$ cat config.mk
export PLATFORM = ihp-sg13g2
export DESIGN_NAME = time_cascade_ctrl_flat
export DESIGN_NICKNAME = d
export VERILOG_FILES = /design/src/rtl/time_cascade_if.sv /design/src/rtl/time_cascade_ctrl.sv /design/src/flat_wrapper.sv
export SDC_FILE = /design/constraint.sdc
export NUM_CORES = 1
export LEC_CHECK = 0
export BUFFER_PORTS_ARGS = -buffer_cell sg13g2_buf_2
export CORE_UTILIZATION = 40
export DETAILED_ROUTE_END_ITERATION = 7
export PLACE_DENSITY = 0.68
export SYNTH_ARGS = -nofsm -noshare
export SYNTH_HDL_FRONTEND = slang
export SYNTH_SLANG_ARGS = --single-unit
$ cat constraint.sdc
create_clock -name clk -period 3.85 [get_ports clk]
set_input_delay 1.155 -clock clk [delete_from_list [all_inputs] [get_ports clk]]
set_output_delay 1.155 -clock clk [all_outputs]
set_load 0.05 [all_outputs]
$ cat src/rtl/time_cascade_if.sv
// Control, digit-feedback and strobe bundle between the timekeeper top level and the cascade controller.
// master drives controls and digit values; slave (the controller) drives strobes and mode.
interface time_cascade_if;
  logic       start;
  logic       stop;
  logic       set_en;
  logic       inc_sec;
  logic       inc_min;
  logic       clr;
  logic       fast;
  logic [3:0] q_s0;
  logic [3:0] q_s1;
  logic [3:0] q_m0;
  logic [3:0] q_m1;
  logic [3:0] ce;
  logic [3:0] ld;
  logic       tick;
  logic       rollover;
  logic [1:0] mode;

  modport master (
    output start, stop, set_en, inc_sec, inc_min, clr, fast,
    output q_s0, q_s1, q_m0, q_m1,
    input  ce, ld, tick, rollover, mode
  );

  modport slave (
    input  start, stop, set_en, inc_sec, inc_min, clr, fast,
    input  q_s0, q_s1, q_m0, q_m1,
    output ce, ld, tick, rollover, mode
  );
endinterface

$ cat src/rtl/time_cascade_ctrl.sv
// MM:SS timekeeper controller: 1 Hz prescaler, run/stop/set FSM and BCD carry cascade
// driving the ce/ld strobes of the four digit counters (load data is zero).
module time_cascade_ctrl #(
  parameter int unsigned DIV      = 12000000,
  parameter int unsigned FAST_DIV = 4,
  parameter int unsigned PW       = 24
) (
  input  logic          clk,
  input  logic          rst,
  time_cascade_if.slave bus
);

  typedef enum logic [1:0] {
    ST_STOP = 2'b00,
    ST_RUN  = 2'b01,
    ST_SET  = 2'b10
  } state_e;

  localparam logic [PW-1:0] DIV_M1      = PW'(DIV - 1);
  localparam logic [PW-1:0] FAST_DIV_M1 = PW'(FAST_DIV - 1);
  localparam logic [3:0]    DIGIT_NINE  = 4'd9;
  localparam logic [3:0]    DIGIT_FIVE  = 4'd5;

  state_e        state_q, state_d;
  logic [PW-1:0] presc_q, presc_d;
  logic          inc_sec_q, inc_min_q;
  logic [3:0]    ce_q, ce_d;
  logic [3:0]    ld_q, ld_d;
  logic          tick_q, tick_d;
  logic          roll_q, roll_d;

  logic          run_c;
  logic          adv_s_c, adv_m_c;
  logic          c0_c, c1_c, c2_c, c3_c;
  logic [PW-1:0] wrap_at_c;

  // State, prescaler, button history and registered strobes
  always_ff @(posedge clk) begin
    if (rst) begin
      state_q   <= ST_STOP;
      presc_q   <= '0;
      inc_sec_q <= 1'b0;
      inc_min_q <= 1'b0;
      ce_q      <= '0;
      ld_q      <= '0;
      tick_q    <= 1'b0;
      roll_q    <= 1'b0;
    end else begin
      state_q   <= state_d;
      presc_q   <= presc_d;
      inc_sec_q <= bus.inc_sec;
      inc_min_q <= bus.inc_min;
      ce_q      <= ce_d;
      ld_q      <= ld_d;
      tick_q    <= tick_d;
      roll_q    <= roll_d;
    end
  end

  // Next state, advance sources and carry cascade
  always_comb begin
    state_d   = state_q;
    presc_d   = '0;
    adv_s_c   = 1'b0;
    adv_m_c   = 1'b0;
    run_c     = (state_q == ST_RUN);
    wrap_at_c = bus.fast ? FAST_DIV_M1 : DIV_M1;

    if (bus.set_en) begin
      state_d = ST_SET;
    end else begin
      case (state_q)
        ST_SET:  state_d = ST_STOP;
        ST_RUN:  if (bus.stop)  state_d = ST_STOP;
        ST_STOP: if (bus.start) state_d = ST_RUN;
        default: state_d = ST_STOP;
      endcase
    end

    // >= so a mid-count switch to the shorter divisor wraps on the next cycle
    if (run_c) begin
      if (presc_q >= wrap_at_c) begin
        presc_d = '0;
        adv_s_c = 1'b1;
      end else begin
        presc_d = presc_q + PW'(1);
      end
    end else if (state_q == ST_SET) begin
      adv_s_c = bus.inc_sec & ~inc_sec_q;
      adv_m_c = bus.inc_min & ~inc_min_q;
    end

    c0_c = adv_s_c;
    c1_c = c0_c & (bus.q_s0 == DIGIT_NINE);
    c2_c = run_c ? (c1_c & (bus.q_s1 == DIGIT_FIVE)) : adv_m_c;
    c3_c = c2_c & (bus.q_m0 == DIGIT_NINE);

    ce_d   = {c3_c, c2_c, c1_c, c0_c};
    ld_d   = {c3_c & (bus.q_m1 == DIGIT_FIVE),
              c2_c & (bus.q_m0 == DIGIT_NINE),
              c1_c & (bus.q_s1 == DIGIT_FIVE),
              c0_c & (bus.q_s0 == DIGIT_NINE)};
    tick_d = run_c & adv_s_c;
    roll_d = run_c & c3_c & (bus.q_m1 == DIGIT_FIVE);

    // Clear loads zero into every digit and wins over any same-cycle increment
    if (bus.clr && !run_c) begin
      ce_d = 4'hF;
      ld_d = 4'hF;
    end
  end

  assign bus.ce       = ce_q;
  assign bus.ld       = ld_q;
  assign bus.tick     = tick_q;
  assign bus.rollover = roll_q;
  assign bus.mode     = state_q;

endmodule

$ cat src/flat_wrapper.sv
// flat-port wrapper written by rule: the top's interface ports become plain ports
module time_cascade_ctrl_flat 
#(
  parameter int unsigned DIV      = 12000000,
  parameter int unsigned FAST_DIV = 4,
  parameter int unsigned PW       = 24
)
  (clk, rst, bus_start, bus_stop, bus_set_en, bus_inc_sec, bus_inc_min, bus_clr, bus_fast, bus_q_s0, bus_q_s1, bus_q_m0, bus_q_m1, bus_ce, bus_ld, bus_tick, bus_rollover, bus_mode);
  time_cascade_if bus_i ();
  input  logic clk;
  input  logic rst;
  input wire logic [$bits(bus_i.start)-1:0] bus_start;
  input wire logic [$bits(bus_i.stop)-1:0] bus_stop;
  input wire logic [$bits(bus_i.set_en)-1:0] bus_set_en;
  input wire logic [$bits(bus_i.inc_sec)-1:0] bus_inc_sec;
  input wire logic [$bits(bus_i.inc_min)-1:0] bus_inc_min;
  input wire logic [$bits(bus_i.clr)-1:0] bus_clr;
  input wire logic [$bits(bus_i.fast)-1:0] bus_fast;
  input wire logic [$bits(bus_i.q_s0)-1:0] bus_q_s0;
  input wire logic [$bits(bus_i.q_s1)-1:0] bus_q_s1;
  input wire logic [$bits(bus_i.q_m0)-1:0] bus_q_m0;
  input wire logic [$bits(bus_i.q_m1)-1:0] bus_q_m1;
  output wire logic [$bits(bus_i.ce)-1:0] bus_ce;
  output wire logic [$bits(bus_i.ld)-1:0] bus_ld;
  output wire logic [$bits(bus_i.tick)-1:0] bus_tick;
  output wire logic [$bits(bus_i.rollover)-1:0] bus_rollover;
  output wire logic [$bits(bus_i.mode)-1:0] bus_mode;
  assign bus_i.start = bus_start;
  assign bus_i.stop = bus_stop;
  assign bus_i.set_en = bus_set_en;
  assign bus_i.inc_sec = bus_inc_sec;
  assign bus_i.inc_min = bus_inc_min;
  assign bus_i.clr = bus_clr;
  assign bus_i.fast = bus_fast;
  assign bus_i.q_s0 = bus_q_s0;
  assign bus_i.q_s1 = bus_q_s1;
  assign bus_i.q_m0 = bus_q_m0;
  assign bus_i.q_m1 = bus_q_m1;
  assign bus_ce = bus_i.ce;
  assign bus_ld = bus_i.ld;
  assign bus_tick = bus_i.tick;
  assign bus_rollover = bus_i.rollover;
  assign bus_mode = bus_i.mode;
  time_cascade_ctrl #(.DIV(DIV), .FAST_DIV(FAST_DIV), .PW(PW)) u_core (.clk(clk), .rst(rst), .bus(bus_i));
endmodule
; Word-level counts from Yosys, hierarchy flattened
; Cells that the tools add are included.
[word_totals]
reg_bits = 38
word_cells = 52
input_bits = 25
out_inout_bits = 12
[classes]
n_bitwise = 12
n_eq_ne = 10
reduce_logical = 7
order_cmp = 1
n_mux = 12
n_addsub = 1
[ops]
columns = operator, count
row1 = $add 24x1->24 const B, 1
row2 = $ge 24x24->1, 1
row3 = $mux 24, 1
row4 = $and 1x1->1, 9
row5 = $eq 4x3->1 const B, 2
row6 = $eq 4x4->1 const B, 2
row7 = $mux 4, 2
row8 = $mux 2, 3
row9 = $ne 3x3->1 const B, 2
row10 = $mux 1, 5
row11 = $ne 2x2->1 const B, 2
row12 = $pmux 2 s2, 1
row13 = $reduce_and 2->1, 2
row14 = $not 1->1, 3
row15 = $reduce_or 3->1, 1
row16 = $eq 2x1->1 const B, 1
row17 = $eq 2x2->1 const B, 1
row18 = $logic_not 2->1, 1
row19 = $reduce_or 2->1, 1
row20 = $logic_and 1x1->1, 1
row21 = $logic_not 1->1, 1

; Longest topological paths before layout
; Gate-level depths: netlist (run 1).
[depth]
depth_word = 10
ltp_mapped = 8

; Worst setup path after synthesis (run 1)
; No wires, ideal clock.
[synth_path]
path_kind = input port to flip-flop
from = input port bus_fast
to = register u_core.presc_q[14]
n_path_buf = 2
t_arrival_ps = 1935
setup_time_ps = 123
path_stages = 8
path_slack_ps = 1793
cell_sequence = inv_1 > o21ai_1 > a221oi_1 > o21ai_1 > or2_1 > buf_1 > buf_1 > nor2_1
[synth_between]
elab_chain_cells = 3
[synth_lines]
columns = item, line_no
row1 = from (decl), flat_wrapper.sv:18  ; input wire logic [$bits(bus_i.fast)-1:0] bus_fast;
row2 = $mux 24, time_cascade_ctrl.sv:67  ; wrap_at_c = bus.fast ? FAST_DIV_M1 : DIV_M1;
row3 = $ge 24x24->1, time_cascade_ctrl.sv:82  ; if (presc_q >= wrap_at_c) begin
row4 = $reduce_or 3->1 (no line), -
row5 = to (signal assigned), time_cascade_ctrl.sv:50  ; presc_q <= presc_d;
row6 = to (decl), time_cascade_ctrl.sv:25  ; logic [PW-1:0] presc_q, presc_d;
; Every way passes these cells.
; A chain may end at the register's enable or synchronous reset.

; Worst setup path in the final report (run 1)
[layout_path]
from = input port bus_fast
to = register u_core.presc_q[7]
; Same word-level chain as after synthesis.

==> results of run 1 <==
==> path summary, 6_finish.rpt <==
| path | end | slack [ns] | cells after the start |
|---|---|---|---|
| hold / removal | u_core.bus.mode[0] | 0.30 | 1 |
| setup / recovery | u_core.presc_q[7] | 1.72 | 9 |
| hold reg to reg | u_core.bus.mode[0] | 0.30 | 1 |
| setup reg to reg | u_core.presc_q[22] | 2.27 | 6 |
==> area by class of cell <==
cell class	instances	share of cell area, %
Sequential cell	36	44.92
Multi-Input combinational cell	140	35.07
Timing Repair Buffer	40	9.057
Tie cell	36	6.654
Clock buffer	9	3.327
Clock inverter	4	0.5545
Inverter	3	0.4159
==> worst reg2reg max path, stage by stage (launching register included) <==
cell and delay, ns:
sg13g2_dfrbpq_1 0.23, sg13g2_and4_2 0.24, sg13g2_nand4_1 0.34, sg13g2_nor4_2 0.31, sg13g2_nand3_1 0.16, sg13g2_xor2_1 0.13
sg13g2_nor2_2 0.05
==> cell usage after synthesis, types with 3 or more instances <==
library cell      n  area, um^2
sg13g2_nor3_1     5       45.36
sg13g2_xor2_1    13       188.7
sg13g2_nor4_1     5       54.43
sg13g2_nand4_1    8       87.09
sg13g2_o21ai_1    9       81.65
sg13g2_xnor2_1    9       130.6
sg13g2_a21oi_1    6       54.43
sg13g2_dfrbpq_1  36        1764
sg13g2_nand2_1   14       101.6
sg13g2_nand3_1    8       72.58
sg13g2_nor2_1    36       261.3
sg13g2_inv_1      3       16.33
sg13g2_nor2b_1    7       63.50
sg13g2_or2_1      6       54.43
sg13g2_buf_1      6       43.55
sg13g2_or3_1      3       38.10
==> flip-flops by register name, summed over array words and instances (netlist names) <==
| register | count |
|---|---|
| u_core.presc_q | 24 |
| u_core.bus.ce | 2 |
| u_core.bus.rollover | 1 |
| u_core.bus.tick | 1 |
| u_core.bus.ld | 4 |
| u_core.inc_sec_q | 1 |
| u_core.inc_min_q | 1 |
| u_core.bus.mode | 2 |
==> kinds of logic after synthesis <==
kind of cell | after synthesis | synth area share [%]
xor gates and xnor gates | 22 | 9.955
buffers and inverters | 9 | 1.867
and+or+nand+nor | 100 | 27.55
AOI/OAI and AO/OA | 18 | 5.429
other | 1 | 0.2262
DFF | 36 | 54.98
==> metal layers <==
metal   track usage, %  vias up
Metal1               -      782
Metal2           13.04      570
Metal3           7.198       14
Metal4               0        0
Metal5               0        -
==> power by group <==
group / internal (mW) / switching (mW)
Combinational: 0.0134 / 0.0229
Sequential: 0.511 / 0.00159
Clock: 0.0886 / 0.0839
Total: 0.613 / 0.108
==> metrics by stage <==
step	setup slack (ns)	utilization [%]	instance area, um^2
6_report	1.719	50.58	3926
5_1_grt	1.593	50.58	3926
4_1_cts	1.705	50.58	3926
3_5_place_dp	1.474	48.62	3774
3_3_place_gp	1.579	48.62	3774
2_1_floorplan	1.793	-	3462
==> results, run 1 <==
- Counting I/O delays and the setup requirement, the final critical path takes 2.131 ns.
- The count of boundary I/O pins is 37.
- The worst hold path belongs to the class register to register.
- The highest layer touched by signal routing is Metal4.
- The flip-flop and latch count after synthesis is 36.
- The critical path goes through buf_2 -> inv_1 -> o21ai_1 -> a221oi_1 -> o21ai_1 -> or2_1 -> buf_1 -> buf_1 -> nor2_1.
- In this run the number of H-tree levels came out at 3.
- The buffer depth of the longest clock path is 2.
- The horizontal die dimension is 124.6 um.
- The number of vias in the routed layout is 1366.
- The worst hold slack after final layout is 0.2951 ns.
- For this run, the slowest stage of the critical path takes 0.20 ns.
- The sum of Metal4 wire segment lengths after detailed routing is 49 um.
- The critical path starts at bus_fast.
- Headroom to the max-slew limit came out at 85.96%.
- The floorplan step set the die height to 124.6 um.
- The leakage power figure is 248.2 nW.
- The root buffer cell chosen for the clock tree is sg13g2_buf_4.
- The core area is 7762 um^2.
- Synthesis instantiated 27 different standard cells from the library.
- The number of instances resized during post-cts repair is 0.
- Dividing the detail-routed wire length by the instance count gives 18.65 um.
- Routability-driven placement finished with a final weighted congestion of 0.4468.
- The number of max-fanout violations in the final report is 0.
- The clock sink total is 36.
- The number of failing hold endpoints at the final stage is 0.
- The number of instances in the placed design is 255.
- The fraction of final layout cells sized beyond drive strength 1 is 18.28%.
- The category of cells accounting for the largest share of critical-path delay is buffers and inverters.
- The post-route non-filler standard cell count is 268.
- The DRC violation count after routing is 0.
- From synthesis to final layout, the design area changed by 22.40%.
- The number of antenna violations at the first check in global routing is 0.
- The most instantiated flip-flop cell in the synthesis netlist is sg13g2_dfrbpq_1.
- The post-detailed-route count of antenna-violating nets is 0.
- The number of slew-limit violations in the final report is 0.
- The required time at the endpoint of the critical path is 3.95 ns.
- The startpoint identified for the worst hold timing path is u_core.bus.mode[1].
- The post-synthesis instance total is 186.
- The critical path endpoint category is a register.
- Overall power consumption after layout is estimated at 721.7 uW.
- The total half-perimeter wirelength after legalization and detailed placement is 4.061 mm.
- The synthesized area per cell is 17.25 um^2.
- For this block, the initial DRC count from the detailed router was 60.
- The final critical path takes up 55.35% of the cycle.
- After filler insertion, the fill cell instance count of the layout stands at 472.
- STA classifies the critical path startpoint as an input port.
- The total length of routed Metal3 wires is 2.016 mm.
- The vias per cell is 5.097.
- After detailed routing, the wire length on Metal2 is 2.932 mm.
- For this run, the top clock speed supported by timing is 469.2 MHz.
- The via count of the first global-routing pass is 1438.
- Setup repair after global routing left no endpoint under its margin.
- The setup violation total in the final timing report is 0.
- The floorplan die area is 15510 um^2.
- The post-CTS setup-driven buffer insertion count is 0.
- The overflow left after global routing is 0.
- Entering global routing, the biggest net connects 9 pins.
- The combined buffer and inverter count along the critical path is 4.
- The clock tree from TritonCTS is done.
- Port buffering added 36 buffers.
- The number of search-and-repair iterations in the first detailed-routing pass is 4.
- The overall fraction of global-route tracks in use is 4.870%.
- The run finished with clean final reports.
- The number of buffers inserted for hold repair after clock tree synthesis is 0.
- For the pin with the worst max-slew slack, the measured transition is 0.3520 ns.
- Along the worst path, the maximum fanout reaches 7.
- The global-route wire length before repair is 8.316 mm.
- For this design the ratio of total power to cell area is 183.8 nW/um^2.
- The number of antenna diodes in the final layout is 0.
- In the layout the commonest cells are sg13g2_nor2_1, sg13g2_buf_2, sg13g2_dfrbpq_1, sg13g2_tiehi, sg13g2_nand2_1.
- The final layout contains 291 nets.
- The number of clock buffers added by TritonCTS is 9.
- The worst setup path is of the input port to register kind.
- Summed over all layers, the routed wires come to 4.997 mm.
- Among all stages on the critical path, the largest delay is contributed by sg13g2_a221oi_1.
- For this configuration, the core starts out at a cell density of 41.33%.
- The setup total negative slack is 0 ns.
- Sequential elements use 54.98% of the synthesized area.
- The clock-pin slew on the worst setup and hold paths is 0.04 ns.
- The setup clock skew after layout is 0.003823 ns.
- The startpoint of the lowest-slack register-to-register path is u_core.presc_q[0].
- The multi-input gate area in the final layout is 1377 um^2.
- The worst-case IR drop observed on VDD is 1901 uV.
- The number of well-tap cells placed is 0.
- The sequential cell area in the final layout is 1764 um^2.
- The total number of placement rows is 23.
- For this run, the number of Yosys warnings is 1.
- The arrival time reported for the critical path endpoint is 2.23 ns.
- For the worst-skew pair, the clock arrives at the later sink with an insertion delay of 0.22 ns.
- The max-capacitance violation count is 0.
- The cell area that synthesis handed to floorplanning was 3208 um^2.
Note: power is estimated with default switching activity, not from simulation.
==> run 2: changes to the inputs <==
clock period = 2.15 ns   (was 3.85 ns; I/O delays follow)
==> run 2 against run 1 <==
Sequential power is 79% higher. Clock-buffer cell count unchanged. Routed wire length is 0.68% higher. Clock skew about the same. Combinational power increased by 79%. Register-to-register slack worse by 1.6 ns. Largest cell class unchanged. Largest power group unchanged. Highest routed layer unchanged.
==> results, run 2 (synthesized netlist as in run 1, its figures left out) <==
- The H-tree depth is 3 (unchanged).
- The critical path goes through buf_2 -> inv_1 -> o21ai_1 -> a221oi_1 -> o21ai_1 -> or2_1 -> buf_1 -> nor2_1.
- The via count of the first global-routing pass is 1368 (-4.9%).
- Setup repair after global routing left no endpoint under its margin.
- The number of well-tap cells placed is 0 (unchanged).
- The count of boundary I/O pins is 37 (unchanged).
- The mean routed wirelength per cell is 18.70 um (+0.31%).
- The worst-skew pair later-pin latency is 0.22 ns (about the same).
- The clock-pin slew on the worst setup and hold paths is 0.04 ns (about the same).
- The number of buffer cells added on primary ports is 36 (unchanged).
- The final critical path time including I/O delays and setup is 1.541 ns.
- The number of max-fanout violations in the final report was 0 (unchanged).
- The setup violation total in the final timing report came to 0 (unchanged).
- The flow ran to the end, and the final reports show no timing, DRC or antenna violations.
- The buffer depth of the longest clock path is 2 (unchanged).
- The DRC violation count after routing is 0 (unchanged).
- The pin slew with the least headroom to its limit is 0.2351 ns (-0.1170 ns).
- The leakage power figure is 252.2 nW (+1.6%).
- The max-capacitance violation count came to 0 (unchanged).
- STA classifies the critical path startpoint as an input port.
- The critical path is of the input port to register type.
- The flip-flop count of the largest register, all copies and words added was 24 (unchanged).
- For this run, the top clock speed supported by timing is 649.0 MHz.
- The number of slew-limit violations in the final report is 0 (unchanged).
- Clock tree synthesis selected as its root buffer the cell sg13g2_buf_4.
- The final clock period utilization by the worst path is 71.67%.
- The cell type of the slowest stage on the worst timing path is sg13g2_or2_1.
- The category of cells accounting for the largest share of critical-path delay is compound AO/OA/AOI/OAI gates.
- The floorplan die area is 15510 um^2 (unchanged).
- The DRC marker count from the first detailed-route iteration is 57 (-5.0%).
- The combined buffer and inverter count along the critical path is 3 (-1).
- The clock sink total was 36 (unchanged).
- The top register by number of flip-flops is u_core.presc_q.
- The setup clock skew after layout is 0.003633 ns (-0.0001896 ns).
- The layout overhead on the synthesized area is 22.62%.
- The number of instances resized during post-cts repair is 0 (unchanged).
- The number of buffers inserted for hold repair after clock tree synthesis was 0 (unchanged).
- The number of search-and-repair iterations in the first detailed-routing pass is 4 (unchanged).
- The highest cell delay on the worst timing path came to 0.22 ns (+0.02 ns).
- The total detailed-routing wirelength is 5.031 mm (+0.68%).
- The number of diodes was 0 (unchanged).
- The number of failing hold endpoints at the final stage is 0 (unchanged).
- The instance area after placement is 3781 um^2 (+0.19%).
- The effective utilization at floorplan is 41.33% (unchanged).
- The arrival time reported for the critical path endpoint is 1.64 ns (-0.59 ns).
- The fraction of final layout cells sized beyond drive strength 1 is 18.22% (-0.068 points).
- The worst hold path belongs to the class register to register.
- The post-detailed-route count of antenna-violating nets is 0 (unchanged).
- The overall die height is 124.6 um (unchanged).
- The total half-perimeter wirelength after legalization and detailed placement is 4.090 mm (+0.72%).
- The vias per cell is 5.071 (-0.52%).
- The power density normalized to cell area came to 328.0 nW/um^2 (+78%).
- The horizontal die dimension came to 124.6 um (unchanged).
- The post-layout total power is 1.290 mW (+79%).
- The post-route core utilization is 50.68% (+0.094 points).
- The library cells used most frequently in the layout, excluding fill and tap cells, are sg13g2_nor2_1, sg13g2_buf_2, sg13g2_dfrbpq_1, sg13g2_tiehi, sg13g2_nand2_1.
- The final-stage net count is 292 (+0.34%).
- The post-CTS setup-driven buffer insertion count is 0 (unchanged).
- TritonCTS built the clock tree.
- The number of antenna violations at the first check in global routing is 0 (unchanged).
- The overflow left after global routing is 0 (unchanged).
- The critical path's most frequent cell is sg13g2_o21ai_1.
- The required time at the endpoint of the critical path came to 2.25 ns (-1.70 ns).
- STA classifies the critical path endpoint as a register.
- The pin count of the biggest net entering global routing is 9 (unchanged).
- The setup total negative slack is 0 ns (unchanged).
- The core area is 7762 um^2 (unchanged).
- The post-route cell area was 3934 um^2 (+0.18%).
- The maximum resistive drop on vdd is 2155 uV (+13%).
- The number of vias in the routed layout came to 1364 (-0.15%).
- The total number of placement rows is 23 (unchanged).
- The global-route wire length before repair came to 8.064 mm (-3.0%).
- The peak fanout along the critical path came to 8 (+1).
- The CTS buffer count was 9 (unchanged).
- The final RePlAce weighted congestion was 0.4474 (+0.13%).
- The worst relative slew slack is 90.63% (+4.7 points).
- The overall fraction of global-route tracks in use is 4.764% (-0.11 points).
[run 2: where the power goes]
group	internal, mW	total, mW	switching [mW]
clock	0.159	0.307	0.149
combinational	0.0240	0.0649	0.0409
sequential	0.915	0.918	0.00263
[run 2: through the flow]
stage / cells / hold WS (ns) / setup slack [ns]
6_report: 269 / 0.2948 / 0.6091
5_1_grt: 269 / 0.3171 / 0.5081
4_1_cts: 269 / 0.2969 / 0.6018
3_5_place_dp: 256 / 0.2817 / 0.3631
3_3_place_gp: 256 / 0.2848 / 0.4683
2_1_floorplan: 221 / 0.2810 / 0.6027
[run 2: path summary, 6_finish.rpt]
path                                         start            endpoint  slack, ns  cells after the start
worst min register to register  u_core.bus.mode[1]  u_core.bus.mode[0]       0.29                      1
worst max-delay path                      bus_fast  u_core.presc_q[13]       0.61                      8
worst min-delay path            u_core.bus.mode[1]  u_core.bus.mode[0]       0.29                      1
worst max register to register   u_core.presc_q[0]  u_core.presc_q[13]       0.71                      7
[run 2: routing by layer]
metal	track usage, %	vias to the layer above	wire length (um)
Metal5	0	-	0
Metal2	12.82	571	2957
Metal3	6.993	6	2041
Metal1	-	787	-
Metal4	0	0	33
[run 2: final cells by class]
cell class | instances | area, um^2
inverter | 3 | 16.33
sequential | 36 | 1764
multi-input combinational | 140 | 1377
clock buffer | 9 | 130.6
timing repair buffer | 41 | 362.9
fill | 456 | 3828
tie | 36 | 261.3
clock inverter | 4 | 21.77
